==> config.mk <==
export PLATFORM = asap7
export DESIGN_NAME = tl_error_slave_q_flat
export DESIGN_NICKNAME = d
export VERILOG_FILES = /design/src/rtl/tl_error_slave_q_if.sv /design/src/rtl/tl_error_slave_q.sv /design/src/flat_wrapper.sv
export SDC_FILE = /design/constraint.sdc
export NUM_CORES = 1
export LEC_CHECK = 0
export BUFFER_PORTS_ARGS = -buffer_cell BUFx2_ASAP7_75t_R
export CAP_MARGIN = 20
export CORE_ASPECT_RATIO = 0.8
export CORE_UTILIZATION = 59
export CORNER = TC
export CTS_CLUSTER_DIAMETER = 25
export DETAILED_ROUTE_END_ITERATION = 16
export GPL_ROUTABILITY_DRIVEN = 0
export PLACE_DENSITY_LB_ADDON = 0.12
export SLEW_MARGIN = 20
export SYNTH_ARGS = -nofsm -noshare
export SYNTH_HDL_FRONTEND = slang
export SYNTH_SLANG_ARGS = --single-unit
==> constraint.sdc <==
# times in ps, capacitances in fF
create_clock -name clock -period 885 [get_ports clock]
set_input_delay 44.25 -clock clock [delete_from_list [all_inputs] [get_ports clock]]
set_output_delay 44.25 -clock clock [all_outputs]
set_load 3 [all_outputs]
==> src/rtl/tl_error_slave_q_if.sv <==
// TileLink-UH A/D channel bundle between a requester and the error slave.
// The slave modport faces the error slave; the master modport faces the requester.
interface tl_error_slave_q_if #(
  parameter int DATA_W = 32,
  parameter int ADDR_W = 14,
  parameter int SRC_W  = 3,
  parameter int SIZE_W = 4
);
  localparam int BYTES = DATA_W / 8;

  logic              a_valid;
  logic              a_ready;
  logic [2:0]        a_opcode;
  logic [2:0]        a_param;
  logic [SIZE_W-1:0] a_size;
  logic [SRC_W-1:0]  a_source;
  logic [ADDR_W-1:0] a_address;
  logic [BYTES-1:0]  a_mask;
  logic [DATA_W-1:0] a_data;
  logic              a_corrupt;

  logic              d_valid;
  logic              d_ready;
  logic [2:0]        d_opcode;
  logic [1:0]        d_param;
  logic [SIZE_W-1:0] d_size;
  logic [SRC_W-1:0]  d_source;
  logic              d_sink;
  logic              d_denied;
  logic [DATA_W-1:0] d_data;
  logic              d_corrupt;

  modport slave (
    input  a_valid, a_opcode, a_param, a_size, a_source, a_address,
           a_mask, a_data, a_corrupt, d_ready,
    output a_ready, d_valid, d_opcode, d_param, d_size, d_source,
           d_sink, d_denied, d_data, d_corrupt
  );

  modport master (
    output a_valid, a_opcode, a_param, a_size, a_source, a_address,
           a_mask, a_data, a_corrupt, d_ready,
    input  a_ready, d_valid, d_opcode, d_param, d_size, d_source,
           d_sink, d_denied, d_data, d_corrupt
  );
endinterface

==> src/rtl/tl_error_slave_q.sv <==
// TileLink-UH error slave: queues A beats, answers every request with a denied
// D response of the matching opcode and beat count, and logs completed requests.
module tl_error_slave_q #(
  parameter int DATA_W = 32,
  parameter int ADDR_W = 14,
  parameter int SRC_W  = 3,
  parameter int SIZE_W = 4,
  parameter int DEPTH  = 2,
  parameter int CNT_W  = 16
) (
  input  logic               clock,
  input  logic               reset_n,
  tl_error_slave_q_if.slave  tl,
  input  logic               err_clear,
  output logic [CNT_W-1:0]   err_count,
  output logic               err_vld,
  output logic [ADDR_W-1:0]  err_addr
);
  localparam int BYTES = DATA_W / 8;
  localparam int LOG_B = $clog2(BYTES);
  localparam int BW    = SIZE_W + 1;
  localparam int AW    = (DEPTH > 1) ? $clog2(DEPTH) : 1;
  localparam int CW    = $clog2(DEPTH + 1);

  typedef struct packed {
    logic [2:0]        op;
    logic [SIZE_W-1:0] size;
    logic [SRC_W-1:0]  src;
    logic [ADDR_W-1:0] addr;
  } entry_t;

  typedef enum logic [1:0] {IDLE, DRAIN, RESP} state_t;

  function automatic logic [BW-1:0] beats_of(input logic [SIZE_W-1:0] sz);
    if (sz <= SIZE_W'(LOG_B)) return BW'(1);
    return BW'(1) << (sz - SIZE_W'(LOG_B));
  endfunction

  // Arith, Logic and Get return data for every beat; everything else acks once.
  function automatic logic [BW-1:0] resp_beats(input logic [2:0] op,
                                               input logic [BW-1:0] nb);
    if (op == 3'd2 || op == 3'd3 || op == 3'd4) return nb;
    return BW'(1);
  endfunction

  function automatic logic [2:0] resp_opcode(input logic [2:0] op);
    case (op)
      3'd2, 3'd3, 3'd4: return 3'd1;
      3'd5:             return 3'd2;
      default:          return 3'd0;
    endcase
  endfunction

  function automatic logic [AW-1:0] next_ptr(input logic [AW-1:0] p);
    if (DEPTH == 1) return '0;
    if (p == AW'(DEPTH - 1)) return '0;
    return p + AW'(1);
  endfunction

  entry_t            mem_q [DEPTH];
  logic [AW-1:0]     wr_ptr_q, wr_ptr_d, rd_ptr_q, rd_ptr_d;
  logic [CW-1:0]     fill_q, fill_d;
  state_t            state_q, state_d;
  entry_t            hdr_q, hdr_d;
  logic [BW-1:0]     beats_q, beats_d;
  logic [BW-1:0]     cnt_q, cnt_d;
  logic [CNT_W-1:0]  err_count_q, err_count_d;
  logic              err_vld_q, err_vld_d;
  logic [ADDR_W-1:0] err_addr_q, err_addr_d;

  logic   full, empty, push, pop, done;
  entry_t entry_in, head;
  logic [BW-1:0] head_beats;
  logic   unused_ok;

  assign unused_ok = ^{tl.a_param, tl.a_mask, tl.a_data, tl.a_corrupt};

  assign full       = (fill_q == CW'(DEPTH));
  assign empty      = (fill_q == '0);
  assign push       = tl.a_valid && !full;
  assign head       = mem_q[rd_ptr_q];
  assign head_beats = beats_of(head.size);
  assign entry_in   = '{op: tl.a_opcode, size: tl.a_size,
                        src: tl.a_source, addr: tl.a_address};

  always_comb begin
    wr_ptr_d = push ? next_ptr(wr_ptr_q) : wr_ptr_q;
    rd_ptr_d = pop  ? next_ptr(rd_ptr_q) : rd_ptr_q;
    fill_d   = fill_q;
    case ({push, pop})
      2'b10:   fill_d = fill_q + CW'(1);
      2'b01:   fill_d = fill_q - CW'(1);
      default: fill_d = fill_q;
    endcase
  end

  // cnt_q counts remaining drain pops in DRAIN and remaining D beats in RESP.
  always_comb begin
    state_d = state_q;
    hdr_d   = hdr_q;
    beats_d = beats_q;
    cnt_d   = cnt_q;
    pop     = 1'b0;
    done    = 1'b0;
    case (state_q)
      IDLE: begin
        if (!empty) begin
          pop     = 1'b1;
          hdr_d   = head;
          beats_d = head_beats;
          if (head.op <= 3'd3 && head_beats > BW'(1)) begin
            cnt_d   = head_beats - BW'(1);
            state_d = DRAIN;
          end else begin
            cnt_d   = resp_beats(head.op, head_beats);
            state_d = RESP;
          end
        end
      end
      DRAIN: begin
        if (!empty) begin
          pop = 1'b1;
          if (cnt_q == BW'(1)) begin
            cnt_d   = resp_beats(hdr_q.op, beats_q);
            state_d = RESP;
          end else begin
            cnt_d = cnt_q - BW'(1);
          end
        end
      end
      RESP: begin
        if (tl.d_ready) begin
          if (cnt_q == BW'(1)) begin
            done    = 1'b1;
            state_d = IDLE;
          end else begin
            cnt_d = cnt_q - BW'(1);
          end
        end
      end
      default: state_d = IDLE;
    endcase
  end

  always_comb begin
    err_count_d = err_count_q;
    err_vld_d   = err_vld_q;
    err_addr_d  = err_addr_q;
    if (err_clear) begin
      err_count_d = '0;
      err_vld_d   = 1'b0;
      err_addr_d  = '0;
    end else if (done) begin
      if (err_count_q != '1) err_count_d = err_count_q + CNT_W'(1);
      if (!err_vld_q) begin
        err_vld_d  = 1'b1;
        err_addr_d = hdr_q.addr;
      end
    end
  end

  always_ff @(posedge clock or negedge reset_n) begin
    if (!reset_n) begin
      wr_ptr_q    <= '0;
      rd_ptr_q    <= '0;
      fill_q      <= '0;
      state_q     <= IDLE;
      cnt_q       <= '0;
      err_count_q <= '0;
      err_vld_q   <= 1'b0;
      err_addr_q  <= '0;
    end else begin
      wr_ptr_q    <= wr_ptr_d;
      rd_ptr_q    <= rd_ptr_d;
      fill_q      <= fill_d;
      state_q     <= state_d;
      cnt_q       <= cnt_d;
      err_count_q <= err_count_d;
      err_vld_q   <= err_vld_d;
      err_addr_q  <= err_addr_d;
    end
  end

  // Queue storage and latched header carry no reset; validity comes from control state.
  always_ff @(posedge clock) begin
    if (push) mem_q[wr_ptr_q] <= entry_in;
    hdr_q   <= hdr_d;
    beats_q <= beats_d;
  end

  assign tl.a_ready   = !full;
  assign tl.d_valid   = (state_q == RESP);
  assign tl.d_opcode  = resp_opcode(hdr_q.op);
  assign tl.d_param   = 2'd0;
  assign tl.d_size    = hdr_q.size;
  assign tl.d_source  = hdr_q.src;
  assign tl.d_sink    = 1'b0;
  assign tl.d_denied  = tl.d_valid;
  assign tl.d_data    = '0;
  assign tl.d_corrupt = tl.d_valid && (resp_opcode(hdr_q.op) == 3'd1);

  assign err_count = err_count_q;
  assign err_vld   = err_vld_q;
  assign err_addr  = err_addr_q;
endmodule

==> src/flat_wrapper.sv <==
// flat-port wrapper written by rule: the top's interface ports become plain ports
module tl_error_slave_q_flat 
#(
  parameter int DATA_W = 32,
  parameter int ADDR_W = 14,
  parameter int SRC_W  = 3,
  parameter int SIZE_W = 4,
  parameter int DEPTH  = 2,
  parameter int CNT_W  = 16
)
  (clock, reset_n, err_clear, err_count, err_vld, err_addr, tl_a_valid, tl_a_opcode, tl_a_param, tl_a_size, tl_a_source, tl_a_address, tl_a_mask, tl_a_data, tl_a_corrupt, tl_d_ready, tl_a_ready, tl_d_valid, tl_d_opcode, tl_d_param, tl_d_size, tl_d_source, tl_d_sink, tl_d_denied, tl_d_data, tl_d_corrupt);
  tl_error_slave_q_if #(.DATA_W(DATA_W), .ADDR_W(ADDR_W), .SRC_W(SRC_W), .SIZE_W(SIZE_W)) tl_i ();
  input  logic clock;
  input  logic reset_n;
  input  logic err_clear;
  output logic [CNT_W-1:0] err_count;
  output logic err_vld;
  output logic [ADDR_W-1:0] err_addr;
  input wire logic [$bits(tl_i.a_valid)-1:0] tl_a_valid;
  input wire logic [$bits(tl_i.a_opcode)-1:0] tl_a_opcode;
  input wire logic [$bits(tl_i.a_param)-1:0] tl_a_param;
  input wire logic [$bits(tl_i.a_size)-1:0] tl_a_size;
  input wire logic [$bits(tl_i.a_source)-1:0] tl_a_source;
  input wire logic [$bits(tl_i.a_address)-1:0] tl_a_address;
  input wire logic [$bits(tl_i.a_mask)-1:0] tl_a_mask;
  input wire logic [$bits(tl_i.a_data)-1:0] tl_a_data;
  input wire logic [$bits(tl_i.a_corrupt)-1:0] tl_a_corrupt;
  input wire logic [$bits(tl_i.d_ready)-1:0] tl_d_ready;
  output wire logic [$bits(tl_i.a_ready)-1:0] tl_a_ready;
  output wire logic [$bits(tl_i.d_valid)-1:0] tl_d_valid;
  output wire logic [$bits(tl_i.d_opcode)-1:0] tl_d_opcode;
  output wire logic [$bits(tl_i.d_param)-1:0] tl_d_param;
  output wire logic [$bits(tl_i.d_size)-1:0] tl_d_size;
  output wire logic [$bits(tl_i.d_source)-1:0] tl_d_source;
  output wire logic [$bits(tl_i.d_sink)-1:0] tl_d_sink;
  output wire logic [$bits(tl_i.d_denied)-1:0] tl_d_denied;
  output wire logic [$bits(tl_i.d_data)-1:0] tl_d_data;
  output wire logic [$bits(tl_i.d_corrupt)-1:0] tl_d_corrupt;
  assign tl_i.a_valid = tl_a_valid;
  assign tl_i.a_opcode = tl_a_opcode;
  assign tl_i.a_param = tl_a_param;
  assign tl_i.a_size = tl_a_size;
  assign tl_i.a_source = tl_a_source;
  assign tl_i.a_address = tl_a_address;
  assign tl_i.a_mask = tl_a_mask;
  assign tl_i.a_data = tl_a_data;
  assign tl_i.a_corrupt = tl_a_corrupt;
  assign tl_i.d_ready = tl_d_ready;
  assign tl_a_ready = tl_i.a_ready;
  assign tl_d_valid = tl_i.d_valid;
  assign tl_d_opcode = tl_i.d_opcode;
  assign tl_d_param = tl_i.d_param;
  assign tl_d_size = tl_i.d_size;
  assign tl_d_source = tl_i.d_source;
  assign tl_d_sink = tl_i.d_sink;
  assign tl_d_denied = tl_i.d_denied;
  assign tl_d_data = tl_i.d_data;
  assign tl_d_corrupt = tl_i.d_corrupt;
  tl_error_slave_q #(.DATA_W(DATA_W), .ADDR_W(ADDR_W), .SRC_W(SRC_W), .SIZE_W(SIZE_W), .DEPTH(DEPTH), .CNT_W(CNT_W)) u_core (.clock(clock), .reset_n(reset_n), .tl(tl_i), .err_clear(err_clear), .err_count(err_count), .err_vld(err_vld), .err_addr(err_addr));
endmodule
==> asap7_excerpts/config.mk <==
# Some lines of asap7/config.mk
# A value set with ?= is a default, which the design's own settings replace.
export DONT_USE_CELLS          = *x1p*_ASAP7* *xp*_ASAP7*
export DONT_USE_CELLS          += SDF* ICG*
export PLACE_DENSITY ?= 0.60
export MIN_ROUTING_LAYER       ?= M2
export MIN_CLK_ROUTING_LAYER   ?= M4
export MAX_ROUTING_LAYER       ?= M7
==> asap7_excerpts/tech.lef <==
# Some lines of asap7/lef/asap7_tech_1x_201209.lef
LAYER M2
  TYPE ROUTING ;
  DIRECTION HORIZONTAL ;
  WIDTH 0.018 ;
  PITCH 0.045 0.036 ;
END M2
LAYER M3
  TYPE ROUTING ;
  DIRECTION VERTICAL ;
  PITCH 0.036 ;
  WIDTH 0.018 ;
END M3
LAYER M4
  TYPE ROUTING ;
  DIRECTION HORIZONTAL ;
  PITCH 0.048 ;
  WIDTH 0.024 ;
END M4
LAYER M5
  TYPE ROUTING ;
  DIRECTION VERTICAL ;
  PITCH 0.048 ;
  WIDTH 0.024 ;
END M5
LAYER M6
  TYPE ROUTING ;
  DIRECTION HORIZONTAL ;
  PITCH 0.064 ;
  WIDTH 0.032 ;
END M6
LAYER M7
  TYPE ROUTING ;
  DIRECTION VERTICAL ;
  PITCH 0.064 ;
  WIDTH 0.032 ;
  TYPE ROUTING ;
  DIRECTION VERTICAL ;
END M7
# Some lines of asap7/lef/asap7sc7p5t_28_R_1x_220121a.lef
SITE asap7sc7p5t
  CLASS CORE ;
  SIZE 0.054 BY 0.270 ;
END asap7sc7p5t
==> asap7_excerpts/setRC.tcl <==
# Some lines of asap7/setRC.tcl
# Resistance in kohm and capacitance in fF, per um of wire. Final timing uses extracted values instead.
set_layer_rc -layer M2 -resistance 4.62311E-02 -capacitance 1.84542E-01
set_layer_rc -layer M3 -resistance 3.63251E-02 -capacitance 1.53955E-01
set_layer_rc -layer M4 -resistance 2.03083E-02 -capacitance 1.89434E-01
set_layer_rc -layer M5 -resistance 1.93005E-02 -capacitance 1.71593E-01
set_layer_rc -layer M6 -resistance 1.18619E-02 -capacitance 1.76146E-01
set_layer_rc -layer M7 -resistance 1.25311E-02 -capacitance 1.47030E-01
set_wire_rc -signal -resistance 3.23151E-02 -capacitance 1.73323E-01
set_wire_rc -clock -resistance 5.13971E-02 -capacitance 1.44549E-01
==> asap7_excerpts/cells.lib <==
/* Parts of the Liberty data used for synthesis and timing (excerpt, values as in the source). It
   holds, for a selection of cell families, the type with the most total area after synthesis (run
   1). Some cells of the worst setup path after layout (run 1) are included. Delay tables are given
   for some arcs of that path. Further tables are examples, with their first few index points only.
   Units and nominal conditions, the same in each file, are given once. Other cells, attributes and
   tables are omitted. */
/* asap7/lib/NLDM/asap7sc7p5t_AO_RVT_TT_nldm_211120.lib.gz */
library (asap7sc7p5t_AO_RVT_TT_nldm_211120) {
  delay_model : table_lookup;
  capacitive_load_unit (1,ff);
  leakage_power_unit : "1pW";
  time_unit : "1ps";
  voltage_unit : "1V";
  nom_temperature : 25;
  nom_voltage : 0.7;
  operating_conditions (PVT_0P7V_25C) {
    process : 1;
    temperature : 25;
    voltage : 0.7;
  }
  lu_table_template (delay_template_7x7_x1) {
    variable_1 : input_net_transition;
    variable_2 : total_output_net_capacitance;
  }
  power_lut_template (power_template_7x7_x1) {
    variable_1 : input_transition_time;
    variable_2 : total_output_net_capacitance;
  }
  cell (AO21x1_ASAP7_75t_R) {
    area : 0.08748;
    leakage_power () {
      value : 121.333;
    }
    pin (Y) {
      direction : output;
      function : "(A1 * A2) + (B)";
      timing () {
        related_pin : "A2";
        timing_sense : positive_unate;
        timing_type : combinational;
        cell_rise (delay_template_7x7_x1) {
          index_1 ("5, 10, 20, 40, 80, 160, 320");
          index_2 ("0.72, 1.44, 2.88, 5.76, 11.52, 23.04, 46.08");
          values ( \
            "16.8038, 20.1051, 26.1078, 37.6107, 60.3662, 105.754, 196.461", \
            "18.3292, 21.6238, 27.6304, 39.1432, 61.905, 107.305, 198.041", \
            "21.2231, 24.5057, 30.5382, 42.0399, 64.8235, 110.225, 200.943", \
            "25.2341, 28.6033, 34.7902, 46.37, 69.168, 114.581, 205.303", \
            "30.7877, 34.2057, 40.339, 51.9906, 75.0325, 120.461, 211.18", \
            "38.0617, 41.5957, 47.7751, 59.34, 82.2048, 127.989, 218.891", \
            "47.2921, 51.3045, 57.6855, 69.2553, 92.0466, 137.555, 229.176" \
          );
        }
      }
      internal_power () {
        related_pin : "B";
        when : "(!A1 * !A2)";
        rise_power (power_template_7x7_x1) {
          index_1 ("5, 10, 20");
          index_2 ("0.72, 1.44");
          values ( \
            "0.101072, 0.105126", \
            "0.096912, 0.100737", \
            "0.092836, 0.0960597" \
          );
        }
      }
    }
    pin (A1) {
      direction : input;
      capacitance : 0.556025;
    }
    pin (A2) {
      direction : input;
      capacitance : 0.57002;
    }
    pin (B) {
      direction : input;
      capacitance : 0.570737;
    }
  }
}
/* asap7/lib/NLDM/asap7sc7p5t_SEQ_RVT_TT_nldm_220123.lib */
library (asap7sc7p5t_SEQ_RVT_TT_nldm_220123) {
  lu_table_template (delay_template_7x7) {
    variable_1 : input_net_transition;
    variable_2 : total_output_net_capacitance;
  }
  power_lut_template (passive_power_template_7x1) {
    variable_1 : input_transition_time;
  }
  cell (DFFASRHQNx1_ASAP7_75t_R) {
    area : 0.37908;
    pin (QN) {
      direction : output;
      function : "IQN";
      timing () {
        related_pin : "CLK";
        timing_sense : non_unate;
        timing_type : rising_edge;
        cell_fall (delay_template_7x7) {
          index_1 ("5, 10, 20, 40, 80, 160, 320");
          index_2 ("0.72, 1.44, 2.88, 5.76, 11.52, 23.04, 46.08");
          values ( \
            "52.3163, 58.133, 67.2161, 80.6453, 102.26, 141.037, 216.121", \
            "54.0278, 59.8579, 68.9454, 82.3745, 103.994, 142.767, 217.848", \
            "57.3852, 63.2169, 72.3062, 85.7377, 107.359, 146.133, 221.215", \
            "63.0432, 68.8819, 77.9739, 91.4094, 113.046, 151.79, 226.828", \
            "71.2421, 77.1001, 86.1947, 99.6339, 121.274, 160.028, 235.072", \
            "82.509, 88.3227, 97.4044, 110.844, 132.466, 171.227, 246.26", \
            "97.6352, 103.419, 112.47, 125.896, 147.549, 186.348, 261.403" \
          );
        }
      }
    }
    pin (CLK) {
      direction : input;
      capacitance : 0.462899;
    }
    pin (D) {
      direction : input;
      capacitance : 0.561679;
    }
    pin (RESETN) {
      direction : input;
      capacitance : 0.73979;
    }
    pin (SETN) {
      direction : input;
      capacitance : 1.07945;
    }
    ff (IQN,IQNN) {
      clear : "!SETN";
      clocked_on : "CLK";
      next_state : "!D";
      preset : "!RESETN";
    }
  }
  cell (DFFHQNx1_ASAP7_75t_R) {
    area : 0.2916;
    leakage_power () {
      value : 229.737;
    }
    pin (QN) {
      direction : output;
      function : "IQN";
    }
    pin (CLK) {
      direction : input;
      capacitance : 0.474736;
      internal_power () {
        when : "(!D * !QN)";
        fall_power (passive_power_template_7x1) {
          index_1 ("5, 10");
          values ( \
            "0.573837, 0.570405" \
          );
        }
      }
    }
    pin (D) {
      direction : input;
      capacitance : 0.558822;
    }
    ff (IQN,IQNN) {
      clocked_on : "CLK";
      next_state : "!D";
    }
  }
}
/* asap7/lib/NLDM/asap7sc7p5t_SIMPLE_RVT_TT_nldm_211120.lib.gz */
library (asap7sc7p5t_SIMPLE_RVT_TT_nldm_211120) {
  lu_table_template (delay_template_7x7_x1) {
    variable_1 : input_net_transition;
    variable_2 : total_output_net_capacitance;
  }
  cell (AND3x1_ASAP7_75t_R) {
    area : 0.08748;
    pin (Y) {
      direction : output;
      function : "(A * B * C)";
      timing () {
        related_pin : "C";
        timing_sense : positive_unate;
        timing_type : combinational;
        cell_rise (delay_template_7x7_x1) {
          index_1 ("5, 10, 20, 40, 80, 160, 320");
          index_2 ("0.72, 1.44, 2.88, 5.76, 11.52, 23.04, 46.08");
          values ( \
            "23.3016, 27.0503, 33.5195, 45.324, 68.1895, 113.614, 204.341", \
            "24.2844, 28.0267, 34.4878, 46.3021, 69.1707, 114.61, 205.326", \
            "26.0358, 29.7683, 36.2138, 48.0218, 70.8849, 116.319, 207.043", \
            "28.9377, 32.7618, 39.3041, 51.1692, 74.0579, 119.489, 210.214", \
            "33.3822, 37.2865, 43.9505, 56.0574, 79.0223, 124.483, 215.224", \
            "39.6781, 43.7865, 50.6245, 62.7533, 85.8418, 131.498, 222.377", \
            "48.1156, 52.6303, 59.9047, 72.4038, 95.6326, 141.312, 232.267" \
          );
        }
      }
    }
    pin (A) {
      direction : input;
      capacitance : 0.589755;
    }
    pin (B) {
      direction : input;
      capacitance : 0.553015;
    }
    pin (C) {
      direction : input;
      capacitance : 0.55229;
    }
  }
  cell (NOR2x1_ASAP7_75t_R) {
    area : 0.08748;
    leakage_power () {
      value : 82.0628;
    }
    pin (Y) {
      direction : output;
      function : "(!A * !B)";
    }
    pin (A) {
      direction : input;
      capacitance : 1.00136;
    }
    pin (B) {
      direction : input;
      capacitance : 1.01718;
    }
  }
}
# [The excerpt's cells in the synthesized netlist (run 1)]
[synth_cells_by_type] cell_type="DFFHQNx1" n=77 area_um2=22.453
[synth_cells_by_type] cell_type="DFFASRHQNx1" n=42 area_um2=15.921
[synth_cells_by_type] cell_type="AO21x1" n=92 area_um2=8.048
[synth_cells_by_type] cell_type="NOR2x1" n=61 area_um2=5.336
[synth_cells_by_type] cell_type="AND3x1" n=22 area_um2=1.925
[synth_cells_by_type] cell_type="types not in the excerpt (36)" n=343 area_um2=29.539
[synth_cells_by_type] cell_type="all cells" n=637 area_um2=83.223

# [Slew, load and delay along the final worst setup path (run 1)]
# Loads are pin plus wire capacitance. Wire resistance can move a delay away from a plain table lookup.
[layout_launch] path_kind="register -> register" launch_clock_arrival_ps=83.2
[layout_arcs] cell_type="DFFASRHQNx1" arc="CLK to QN" edge_in_out="rise to fall" wire_delay_in_ps=0.0 input_slew_ps=13.8 fanout=11 load_fF=8.12 cell_delay_ps=91.7
[layout_arcs] cell_type="INVx2" arc="A to Y" edge_in_out="fall to rise" wire_delay_in_ps=1.7 input_slew_ps=75.5 fanout=47 load_fF=40.48 cell_delay_ps=99.6
[layout_arcs] cell_type="AO21x1" arc="A2 to Y" edge_in_out="rise to rise" wire_delay_in_ps=10.9 input_slew_ps=204.4 fanout=4 load_fF=3.71 cell_delay_ps=53.7
[layout_arcs] cell_type="AND4x1" arc="A to Y" edge_in_out="rise to rise" wire_delay_in_ps=0.3 input_slew_ps=39.5 fanout=5 load_fF=4.93 cell_delay_ps=54.7
[layout_arcs] cell_type="AND3x1" arc="C to Y" edge_in_out="rise to rise" wire_delay_in_ps=0.7 input_slew_ps=52.7 fanout=2 load_fF=1.31 cell_delay_ps=33.5
[layout_arcs] cell_type="AO22x1" arc="B1 to Y" edge_in_out="rise to rise" wire_delay_in_ps=0.1 input_slew_ps=18.9 fanout=1 load_fF=1.04 cell_delay_ps=25.1
[layout_arcs] cell_type="OA31x2" arc="A2 to Y" edge_in_out="rise to rise" wire_delay_in_ps=0.1 input_slew_ps=15.4 fanout=1 load_fF=0.79 cell_delay_ps=27.2
[layout_capture] t_arrival_ps=482.6 t_required_ps=948.1 setup_slack_ps=465.5

==> results of run 1 <==
[power groups by stage]
stage	registers (mW)	clock network [mW]	logic, mW
after detailed placement	0.307	0	0.308
final	0.303	0.190	0.316
after CTS	0.303	0.191	0.313
after global routing	0.307	0.196	0.333
after floorplan	0.298	0	0.290
after global placement	0.306	0	0.304
[kinds of logic after synthesis]
group / count (synthesis) / share of synthesized area, %
other cells: 2 / 0.105
xor+xnor: 7 / 1.40
buf+inv: 164 / 11.4
flops: 119 / 46.1
simple gates: 180 / 19.9
compound gates: 165 / 21.1
[critical path, cell delays in order, from the launching register on]
cell                     delay (ps)
DFFASRHQNx1_ASAP7_75t_R          92
INVx2_ASAP7_75t_R               100
AO21x1_ASAP7_75t_R               54
AND4x1_ASAP7_75t_R               55
AND3x1_ASAP7_75t_R               33
AO22x1_ASAP7_75t_R               25
OA31x2_ASAP7_75t_R               27
[state kept, by name, summed over array words and instances, names as in the netlist]
name and flops:
u_core.fill_q 2, u_core.err_addr 14, u_core.beats_q 5, u_core.mem_q 48
u_core.cnt_q 5, u_core.state_q 2, u_core.tl.d_source 3, u_core.wr_ptr_q 1
u_core.hdr_q 17, u_core.tl.d_size 4, u_core.rd_ptr_q 1, u_core.err_vld 1
u_core.err_count 16
[final cells by class]
class,instances,area (um^2)
fill,728,40.7
sequential,119,38.4
multi-input combinational,352,35.3
timing repair buffer,131,9.72
clock buffer,27,5.31
inverter,89,3.92
tie,78,3.41
tap,78,2.27
clock inverter,4,0.321
[path summary, 6_finish.rpt]
kind / startpoint / to / slack, ps / cells past startpoint
worst min register to register: u_core.hdr_q[4] / u_core.err_addr[4] / 47 / 1
min in group clock: tl_a_valid / u_core.wr_ptr_q / 11 / 4
max in group asynchronous: reset_n / u_core.wr_ptr_q / 828 / 2
worst max-delay path: u_core.rd_ptr_q / u_core.cnt_q[2] / 466 / 6
worst min-delay path: reset_n / u_core.err_count[13] / 11 / 2
worst max register to register: u_core.rd_ptr_q / u_core.cnt_q[2] / 466 / 6
[stage by stage]
step                worst slack, ps  power, mW
finish                          466      0.809
global route                    450      0.837
CTS                             464      0.806
detailed placement              469      0.615
global placement                473      0.610
floorplan                       578      0.588
[cells in the mapped netlist (2+ instances only)]
library cell and number:
AOI21x1_ASAP7_75t_R 8, OA21x2_ASAP7_75t_R 8, DFFASRHQNx1_ASAP7_75t_R 42, OR3x1_ASAP7_75t_R 10, AO22x1_ASAP7_75t_R 5, BUFx2_ASAP7_75t_R 70
OR4x1_ASAP7_75t_R 9, INVx1_ASAP7_75t_R 88, AO21x1_ASAP7_75t_R 92, OAI21x1_ASAP7_75t_R 8, OA211x2_ASAP7_75t_R 19, XNOR2x2_ASAP7_75t_R 4
AND3x1_ASAP7_75t_R 22, OAI22x1_ASAP7_75t_R 16, OA31x2_ASAP7_75t_R 2, OR4x2_ASAP7_75t_R 2, AND3x2_ASAP7_75t_R 3, AND2x2_ASAP7_75t_R 23
XNOR2x1_ASAP7_75t_R 3, AO32x1_ASAP7_75t_R 2, NOR2x1_ASAP7_75t_R 61, BUFx3_ASAP7_75t_R 4, DFFHQNx1_ASAP7_75t_R 77, OR2x2_ASAP7_75t_R 5
AND4x1_ASAP7_75t_R 5, NAND2x1_ASAP7_75t_R 34
[per-layer routing]
layer / global-route usage (%) / vias up
M1: - / 2269
M2: 22.7 / 3039
M3: 16.8 / 331
M4: 4.34 / 66
M5: 3.29 / 2
M6: 0 / 0
M7: 0 / -
==> metrics.json, run 1 <==
{
  "status": "finished clean",
  "floorplan.die_area_um2": 193,
  "boundaryPins": 149,
  "timing.hold.ws_ps": 10.6,
  "later_pin_clock_latency_in_the_skew_report_ps": 84,
  "firstDrtPassIters": 4,
  "floorplan.die.width_um": 15.3,
  "core_region_area_um2": 139,
  "cts_resized": 0,
  "ys_dominant_reg_cell": "DFFHQNx1_ASAP7_75t_R",
  "count_of_buffers_from_port_buffering": 72,
  "fmax_mhz": 2380,
  "drv_cap": 0,
  "setup.worst_path.end_class": "register",
  "nets_finish": 857,
  "timing.slew.headroom_pct": 34.1,
  "max_transition_viols_final": 0,
  "synth_largest_type_area_fraction_pct": 27.0,
  "power_report.internal_total_mw": 0.525,
  "startpoint_type": "register",
  "clock_tree_from_tritoncts": "built",
  "synth.yosys.seq_area_share_pct": 46.1,
  "post_cts_hold_buffer_count": 47,
  "top_library_cells_by_usage_in_the_layout_fill_and_taps_aside": "BUFx2_ASAP7_75t_R, AO21x1_ASAP7_75t_R, INVx1_ASAP7_75t_R, DFFHQNx1_ASAP7_75t_R, NOR2x1_ASAP7_75t_R",
  "place.detailed.instances": 790,
  "clock_path_buffers": 2,
  "setup_violations": 0,
  "share_clk_of_total_power_pct": 23.4,
  "die_h_um": 12.6,
  "core.rowCount": 39,
  "layout-drive-gt1-share_pct": 29.5,
  "place_hpwl_mm": 1.00,
  "ys_seq_elements": 119,
  "fin_area_um2": 98.6,
  "timing.setup.critical_path_class": "reg2reg",
  "cts-buffers-inserted": 17,
  "m3_length_um": 658,
  "start_util_pct": 59.7,
  "clockRootBuffer": "BUFx4_ASAP7_75t_R",
  "power.switching_fraction_pct": 35.1,
  "largest_area_contributor_in_the_netlist": "DFFHQNx1_ASAP7_75t_R",
  "critical_path_peak_fanout": 47,
  "seq_power_share_pct": 37.5,
  "placement.cell_area_um2": 88.7,
  "avgRoutedWirePerCell_um": 1.67,
  "globalRoute.totalOverflow": 0,
  "synth.area.top_cells": "DFFHQNx1_ASAP7_75t_R, DFFASRHQNx1_ASAP7_75t_R, AO21x1_ASAP7_75t_R",
  "critical_path_required_time_ps": 948,
  "clkSinkCount": 119,
  "worst_ep_arrival_time_ps": 483,
  "clk_transition_reported_paths_ps": 14,
  "p_leak_nw": 77.1,
  "wire_length_of_the_first_global_routing_pass_mm": 2.38,
  "post-cts-setup-buffer-count": 0,
  "synth.distinct_cells": 41,
  "final_tns_setup_ps": 0,
  "netlist_area_um2": 83.2,
  "worst_slew_pin_slew_ps": 211,
  "wl_m2_um": 603,
  "maximum_number_of_pins_on_one_net_before_global_route_repair": 50,
  "flow.area_growth_from_synthesis_pct": 18.5,
  "count_of_vias_placed_by_the_detailed_router": 5707,
  "min-delay-path-class": "in2async",
  "finalCritPeriodShare_pct": 47.4,
  "comb_power_share_pct": 39.1,
  "detail_route.iter0.violations": 141,
  "groute.usage.overall_pct": 9.46,
  "first_global_vias": 5299,
  "htree_num_levels": 4,
  "drc_errors": 0,
  "synth_warnings": 1,
  "rsz0062_at_grt": "no",
  "num_antenna_cells": 0,
  "finClkSkew_ps": 6.10,
  "mostFrequentLayoutCell": "BUFx2_ASAP7_75t_R",
  "p_switching_mw": 0.284,
  "route.detailed.vias_per_inst": 6.50,
  "synthCells": 637,
  "powerDensity_mw_per_mm2": 8210,
  "layout.cells.non_filler": 878,
  "route.m4.wl_um": 159,
  "time_the_final_worst_path_needs_with_i_o_delays_and_setup_ps": 419,
  "hold_viol_final": 0,
  "avgSynthCellArea_um2": 0.131,
  "detail-route-antenna-nets": 0,
  "final_core_utilization_pct": 70.8,
  "ir_drop_v": 0.00324,
  "postSynth.asyncResetShare_pct": 35.3,
  "detail_route.wirelength_mm": 1.47
}
No activity file was read; power rests on OpenSTA's default activity.
==> run 2, diff against run 1 <==
Settings changed: CORE_UTILIZATION 59 to 55.
Clock period 885 ps to 410 ps, I/O delays scaled along.
==> metrics.json, run 2 (synthesis gave the netlist of run 1 again) <==
{
  "status": "finished with violations",
  "violated_checks": "negative hold slack",
  "timing.setup.critical_path_class": "reg2reg",
  "firstDrtPassIters": {"value": 4, "change": "unchanged"},
  "first_global_vias": {"value": 5548, "change": "+4.7%"},
  "start_util": {"value": 56.2, "unit": "%", "change": "-3.6 points"},
  "hold_viol_final": {"value": 1, "change": "+1"},
  "ir_drop": {"value": 0.00782, "unit": "V", "change": "+140%"},
  "m3_length": {"value": 707, "unit": "um", "change": "+7.4%"},
  "groute.usage.overall": {"value": 9.53, "unit": "%", "change": "+0.068 points"},
  "count_of_buffers_from_port_buffering": {"value": 72, "change": "unchanged"},
  "worst_slew_pin_slew": {"value": 193, "unit": "ps", "change": "-18.0 ps"},
  "worst_ep_arrival_time": {"value": 415, "unit": "ps", "change": "-68 ps"},
  "core.rowCount": {"value": 40, "change": "+2.6%"},
  "clock_tree_from_tritoncts": "built",
  "route.m4.wl": {"value": 162, "unit": "um", "change": "+1.9%"},
  "top_reg_by_flops": "u_core.mem_q",
  "largest_reg_flops": {"value": 48, "change": "unchanged"},
  "floorplan.die_area": {"value": 205, "unit": "um^2", "change": "+6.2%"},
  "rr_startpoint": "u_core.err_count[0]",
  "finClkSkew": {"value": 6.36, "unit": "ps", "change": "+0.265 ps"},
  "num_antenna_cells": {"value": 0, "change": "unchanged"},
  "clk_transition_reported_paths": {"value": 15, "unit": "ps", "change": "about the same"},
  "core_region_area": {"value": 148, "unit": "um^2", "change": "+6.3%"},
  "layout-drive-gt1-share": {"value": 34.0, "unit": "%", "change": "+4.5 points"},
  "drc_errors": {"value": 0, "change": "unchanged"},
  "finalCritPeriodShare": {"value": 85.7, "unit": "%", "change": "+38 points"},
  "detail-route-antenna-nets": {"value": 0, "change": "unchanged"},
  "clkSinkCount": {"value": 119, "change": "unchanged"},
  "rsz0062_at_grt": "no",
  "clock_path_buffers": {"value": 2, "change": "unchanged"},
  "top_library_cells_by_usage_in_the_layout_fill_and_taps_aside": "BUFx2_ASAP7_75t_R, AO21x1_ASAP7_75t_R, INVx1_ASAP7_75t_R, DFFHQNx1_ASAP7_75t_R, NOR2x1_ASAP7_75t_R",
  "cts-buffers-inserted": {"value": 17, "change": "unchanged"},
  "p_leak": {"value": 82.4, "unit": "nW", "change": "+6.8%"},
  "wl_m2": {"value": 616, "unit": "um", "change": "+2.2%"},
  "time_the_final_worst_path_needs_with_i_o_delays_and_setup": {"value": 351, "unit": "ps", "change": "-68.3 ps"},
  "clockRootBuffer": "BUFx4_ASAP7_75t_R",
  "timing.slew.headroom": {"value": 39.7, "unit": "%", "change": "+5.6 points"},
  "min-delay-path-class": "in2async",
  "r2r_setup_slack": {"value": 59, "unit": "ps", "change": "-407 ps"},
  "timing.hold.ws": {"value": -0.885, "unit": "ps", "change": "-11.4 ps"},
  "maximum_number_of_pins_on_one_net_before_global_route_repair": {"value": 50, "change": "unchanged"},
  "globalRoute.totalOverflow": {"value": 0, "change": "unchanged"},
  "startpoint_type": "register",
  "fmax": {"value": 2850, "unit": "MHz", "change": "+19%"},
  "worst-r2r-cell-count": {"value": 6, "change": "unchanged"},
  "final.fill_count": {"value": 811, "change": "+11%"},
  "boundaryPins": {"value": 149, "change": "unchanged"},
  "powerDensity": {"value": 17900, "unit": "mW/mm^2", "change": "+120%"},
  "die_h": {"value": 13.0, "unit": "um", "change": "+3.0%"},
  "nets_finish": {"value": 911, "change": "+6.3%"},
  "critical_path_peak_fanout": {"value": 12, "change": "-74%"},
  "final_tns_setup": {"value": 0, "unit": "ps", "change": "unchanged"},
  "later_pin_clock_latency_in_the_skew_report": {"value": 85, "unit": "ps", "change": "about the same"},
  "setup_violations": {"value": 0, "change": "unchanged"},
  "setup.worst_path.end_class": "register",
  "htree_num_levels": {"value": 4, "change": "unchanged"},
  "drv_cap": {"value": 0, "change": "unchanged"},
  "flow.area_growth_from_synthesis_pct": 24.5,
  "critical_path_required_time": {"value": 474, "unit": "ps", "change": "-475 ps"},
  "detail_route.wirelength": {"value": 1.54, "unit": "mm", "change": "+5.0%"},
  "place_hpwl": {"value": 1.03, "unit": "mm", "change": "+2.5%"},
  "avgRoutedWirePerCell": {"value": 1.65, "unit": "um", "change": "-1.4%"},
  "max_transition_viols_final": {"value": 0, "change": "unchanged"},
  "detail_route.iter0.violations": {"value": 193, "change": "+37%"},
  "wire_length_of_the_first_global_routing_pass": {"value": 2.52, "unit": "mm", "change": "+6.0%"},
  "route.detailed.vias_per_inst": {"value": 6.28, "change": "-3.3%"},
  "count_of_vias_placed_by_the_detailed_router": {"value": 5876, "change": "+3.0%"},
  "mostFrequentLayoutCell": "BUFx2_ASAP7_75t_R",
  "critical_path.reg2reg.endpoint": "u_core.err_count[7]",
  "floorplan.die.width": {"value": 15.8, "unit": "um", "change": "+3.1%"}
}
==> run 2: cell count changes in the layout (fill, tap and decap cells not counted) <==
cell | previous run | this run
BUFx2_ASAP7_75t_R | 130 | 177
BUFx3_ASAP7_75t_R | 2 | 7
INVx5_ASAP7_75t_R | 1 | 4
BUFx24_ASAP7_75t_R | 2 | 4
INVx3_ASAP7_75t_R | 3 | 1
BUFx10_ASAP7_75t_R | 19 | 18
BUFx6f_ASAP7_75t_R | 2 | 1
CKINVDCx5p33_ASAP7_75t_R | 0 | 1
INVx6_ASAP7_75t_R | 0 | 1
==> run 2: through the flow <==
stage	util [%]	std cells	area [um^2]	setup WS [ps]	power, mW
after floorplan	-	713	86.5	103	1.27
after global placement	60.3	798	89.3	68.7	1.33
after detailed placement	60.3	798	89.3	64.3	1.34
after CTS	70.0	935	104	60.2	1.85
after global routing	70.0	935	104	45.3	1.92
final	70.0	935	104	58.8	1.85
==> run 2: timing repair <==
action,in CTS,in global routing
setup buffers,0,0
hold buffers,105,0
hold endpoints to repair,101,0
setup endpoints to repair,0,0
gates resized for setup,0,0
==> run 2: worst max-delay path, cell delays in order, from the launching register on <==
cell and delay (ps):
DFFASRHQNx1_ASAP7_75t_R 78, OR4x2_ASAP7_75t_R 61, OR4x1_ASAP7_75t_R 44, OAI22x1_ASAP7_75t_R 48
OR5x1_ASAP7_75t_R 52, XNOR2x1_ASAP7_75t_R 26, AND2x2_ASAP7_75t_R 22
==> run 2: area by class of cell <==
class	instances	area [um^2]	share of cell area, %
timing repair buffer	185	13.7	13.2
tap	80	2.33	2.25
tie	78	3.41	3.29
multi-input combinational	352	35.3	34.0
inverter	89	3.92	3.78
clock inverter	7	0.919	0.886
sequential	119	38.4	37.0
clock buffer	25	5.76	5.56
==> run 2: per-layer routing <==
metal / share of wire, % / global-route usage (%)
M7: 0 / 0
M6: 0 / 0
M5: 3.6 / 3.08
M4: 11 / 4.18
M3: 46 / 17.6
M2: 40 / 22.2
==> run 2: where the power goes <==
part | internal [mW] | total [mW] | switching, mW | leakage (nW)
sequential | 0.541 | 0.650 | 0.109 | 23.9
combinational | 0.359 | 0.737 | 0.379 | 48.8
clock | 0.307 | 0.464 | 0.158 | 9.67
==> run 2: how the worst max path moves through the flow <==
| stage | to | cells after the start | slack [ps] | from |
|---|---|---|---|---|
| floorplan | u_core.err_count[6] | 7 | 103 | u_core.cnt_q[2] |
| global placement | u_core.err_count[8] | 6 | 69 | u_core.state_q[1] |
| detailed placement | u_core.err_count[8] | 6 | 64 | u_core.state_q[1] |
| CTS | u_core.err_count[7] | 6 | 60 | u_core.err_count[0] |
| global route | tl_d_corrupt | 5 | 45 | u_core.state_q[1] |
| finish | u_core.err_count[7] | 6 | 59 | u_core.err_count[0] |
==> run 3, diff against run 2 <==
--- a/config.mk
+++ b/config.mk
@@ -9,6 +9,7 @@
 export CAP_MARGIN = 20
 export CORE_ASPECT_RATIO = 0.8
-export CORE_UTILIZATION = 55
+export CORE_UTILIZATION = 56
 export CORNER = TC
+export CTS_BUF_LIST = BUFx8_ASAP7_75t_R
 export CTS_CLUSTER_DIAMETER = 25
 export DETAILED_ROUTE_END_ITERATION = 16
==> constraint.sdc (replaced) <==
# times in ps, capacitances in fF
create_clock -name clock -period 410 [get_ports clock]
set_input_delay 61.5 -clock clock [delete_from_list [all_inputs] [get_ports clock]]
set_output_delay 61.5 -clock clock [all_outputs]
set_load 3 [all_outputs]
==> metrics.json, run 3 (synthesis gave the netlist of run 1 again) <==
{
  "setup.worst_path.end_class": "register",
  "ir_drop": {"value": 0.00614, "unit": "V", "change": "-22%"},
  "totalPowerFinal": {"value": 1.66, "unit": "mW", "change": "-11%"},
  "start_util": {"value": 56.9, "unit": "%", "change": "+0.67 points"},
  "top_reg_by_flops": "u_core.mem_q",
  "top_library_cells_by_usage_in_the_layout_fill_and_taps_aside": "AO21x1_ASAP7_75t_R, INVx1_ASAP7_75t_R, DFFHQNx1_ASAP7_75t_R, BUFx2_ASAP7_75t_R, NOR2x1_ASAP7_75t_R",
  "cts_resized": {"value": 0, "change": "unchanged"},
  "largest_reg_flops": {"value": 48, "change": "unchanged"},
  "count_of_buffers_from_port_buffering": {"value": 72, "change": "unchanged"},
  "first_global_vias": {"value": 5090, "change": "-8.3%"},
  "clock_tree_from_tritoncts": "built",
  "rsz0062_at_grt": "no",
  "clkSinkCount": {"value": 119, "change": "unchanged"},
  "seq_power_share": {"value": 39.1, "unit": "%", "change": "+4.0 points"},
  "rr_startpoint": "u_core.err_count[0]",
  "timing.slew.headroom": {"value": 39.9, "unit": "%", "change": "+0.18 points"},
  "die_h": {"value": 12.9, "unit": "um", "change": "-0.76%"},
  "post_cts_hold_buffer_count": {"value": 0, "change": "-100%"},
  "flow.area_growth_from_synthesis_pct": 13.0,
  "detail_route.iter0.violations": {"value": 151, "change": "-22%"},
  "min_from": "err_clear",
  "cts-buffers-inserted": {"value": 17, "change": "unchanged"},
  "power_report.internal_total": {"value": 1.03, "unit": "mW", "change": "-14%"},
  "grt_util_m2": {"value": 21.4, "unit": "%", "change": "-0.79 points"},
  "place.detailed.instances": {"value": 800, "change": "+0.25%"},
  "core.rowCount": {"value": 40, "change": "unchanged"},
  "detail-route-antenna-nets": {"value": 0, "change": "unchanged"},
  "core_region_area": {"value": 146, "unit": "um^2", "change": "-1.2%"},
  "layout-drive-gt1-share": {"value": 25.0, "unit": "%", "change": "-9.0 points"},
  "hold_viol_final": {"value": 0, "change": "-1"},
  "startpoint_type": "register",
  "layout.cells.non_filler": {"value": 832, "change": "-11%"},
  "p_switching": {"value": 0.622, "unit": "mW", "change": "-3.7%"},
  "power.switching_fraction": {"value": 37.6, "unit": "%", "change": "+2.7 points"},
  "route.detailed.vias_per_inst": {"value": 6.57, "change": "+4.5%"},
  "fmax": {"value": 2820, "unit": "MHz", "change": "-0.85%"},
  "floorplan.die_area": {"value": 202, "unit": "um^2", "change": "-1.5%"},
  "post-cts-setup-buffer-count": {"value": 0, "change": "unchanged"},
  "htree_num_levels": {"value": 4, "change": "unchanged"},
  "worst_ep_arrival_time": {"value": 397, "unit": "ps", "change": "-18 ps"},
  "powerDensity": {"value": 17600, "unit": "mW/mm^2", "change": "-1.5%"},
  "m3_usage": {"value": 15.7, "unit": "%", "change": "-2.0 points"},
  "groute.usage.overall": {"value": 8.87, "unit": "%", "change": "-0.66 points"},
  "final_core_utilization": {"value": 64.3, "unit": "%", "change": "-5.7 points"},
  "drv_cap": {"value": 0, "change": "unchanged"},
  "p_leak": {"value": 71.7, "unit": "nW", "change": "-13%"},
  "status": "finished clean",
  "firstDrtPassIters": {"value": 3, "change": "-1"},
  "count_of_vias_placed_by_the_detailed_router": {"value": 5466, "change": "-7.0%"},
  "final.fill_count": {"value": 799, "change": "-1.5%"},
  "clk_transition_reported_paths": {"value": 16, "unit": "ps", "change": "about the same"},
  "comb_power_share": {"value": 41.4, "unit": "%", "change": "+1.6 points"},
  "floorplan.die.width": {"value": 15.6, "unit": "um", "change": "-0.78%"},
  "max_transition_viols_final": {"value": 0, "change": "unchanged"},
  "global_route.usage.m4": {"value": 4.01, "unit": "%", "change": "-0.17 points"},
  "clock_path_buffers": {"value": 2, "change": "unchanged"},
  "grt-busiest-layer": "M2",
  "timing.setup.critical_path_class": "reg2reg",
  "globalRoute.totalOverflow": {"value": 0, "change": "unchanged"},
  "setup_violations": {"value": 0, "change": "unchanged"},
  "worst_slew_pin_slew": {"value": 192, "unit": "ps", "change": "-0.562 ps"},
  "maximum_number_of_pins_on_one_net_before_global_route_repair": {"value": 49, "change": "-2.0%"},
  "boundaryPins": {"value": 149, "change": "unchanged"},
  "later_pin_clock_latency_in_the_skew_report": {"value": 63, "unit": "ps", "change": "-22 ps"},
  "critical_path_peak_fanout": {"value": 12, "change": "unchanged"},
  "min_path_cells": 2,
  "avgRoutedWirePerCell": {"value": 1.69, "unit": "um", "change": "+2.8%"},
  "clockRootBuffer": "BUFx8_ASAP7_75t_R",
  "num_antenna_cells": {"value": 0, "change": "unchanged"},
  "finalCritPeriodShare": {"value": 86.4, "unit": "%", "change": "+0.73 points"},
  "place_hpwl": {"value": 1.02, "unit": "mm", "change": "-0.51%"},
  "min-delay-path-class": "in2reg",
  "critical_path_required_time": {"value": 453, "unit": "ps", "change": "-21 ps"},
  "share_clk_of_total_power": {"value": 19.5, "unit": "%", "change": "-5.6 points"},
  "finClkSkew": {"value": 4.19, "unit": "ps", "change": "-2.17 ps"},
  "mostFrequentLayoutCell": "AO21x1_ASAP7_75t_R",
  "worst-r2r-cell-count": {"value": 6, "change": "unchanged"},
  "time_the_final_worst_path_needs_with_i_o_delays_and_setup": {"value": 354, "unit": "ps", "change": "+3.00 ps"},
  "final_tns_setup": {"value": 0, "unit": "ps", "change": "unchanged"},
  "nets_finish": {"value": 808, "change": "-11%"},
  "drc_errors": {"value": 0, "change": "unchanged"},
  "detail_route.wirelength": {"value": 1.41, "unit": "mm", "change": "-8.6%"},
  "timing.critical_path.from": "u_core.err_count[0]",
  "wire_length_of_the_first_global_routing_pass": {"value": 2.32, "unit": "mm", "change": "-7.9%"}
}
[run 3: metrics by stage]
stage / hold slack, ps / area [um^2] / setup WS, ps
2_1_floorplan: 40.3 / 86.5 / 103
3_3_place_gp: 52.0 / 89.5 / 67.0
6_report: 16.4 / 94.1 / 55.8
4_1_cts: 15.4 / 94.1 / 58.3
3_5_place_dp: 52.0 / 89.5 / 64.7
5_1_grt: 13.1 / 94.1 / 45.7
[run 3: worst max-delay path, cell delays in order, from the launching register on]
cell and delay [ps]:
DFFASRHQNx1_ASAP7_75t_R 80, OR4x2_ASAP7_75t_R 62, OR4x1_ASAP7_75t_R 44, OAI22x1_ASAP7_75t_R 48, OR5x1_ASAP7_75t_R 52, XNOR2x1_ASAP7_75t_R 25, AND2x2_ASAP7_75t_R 22
[run 3: cell type report]
type                    instances  area, um^2  share of cell area, %
repair buffers                 82        6.24                   6.63
clock buffers                  19        3.32                   3.53
tie cells                      78        3.41                   3.63
flip-flops and latches        119        38.4                   40.8
clock inverters                13        1.20                   1.27
multi-input cells             352        35.3                   37.5
well taps                      80        2.33                   2.48
inverters                      89        3.92                   4.17
[run 3: worst paths after layout]
check	to	slack (ps)
max in group asynchronous	u_core.fill_q[1]	335
worst min register to register	u_core.err_addr[1]	48
worst max register to register	u_core.err_count[7]	56
worst min-delay path	u_core.err_count[15]	16
worst max-delay path	u_core.err_count[7]	56
min in group asynchronous	u_core.err_count[12]	28
[run 3: metal layers]
metal	routed length [um]	vias to the layer above
M1	-	2172
M2	588	2898
M3	613	321
M4	154	75
M5	55	0
M6	0	0
M7	0	-
[run 3: power by group through the flow]
stage                     Sequential, mW  Clock [mW]  Combinational [mW]
final                              0.647       0.323               0.686
after global routing               0.655       0.339               0.724
after CTS                          0.647       0.326               0.687
after detailed placement           0.657           0               0.684
after global placement             0.655           0               0.676
after floorplan                    0.643           0               0.626
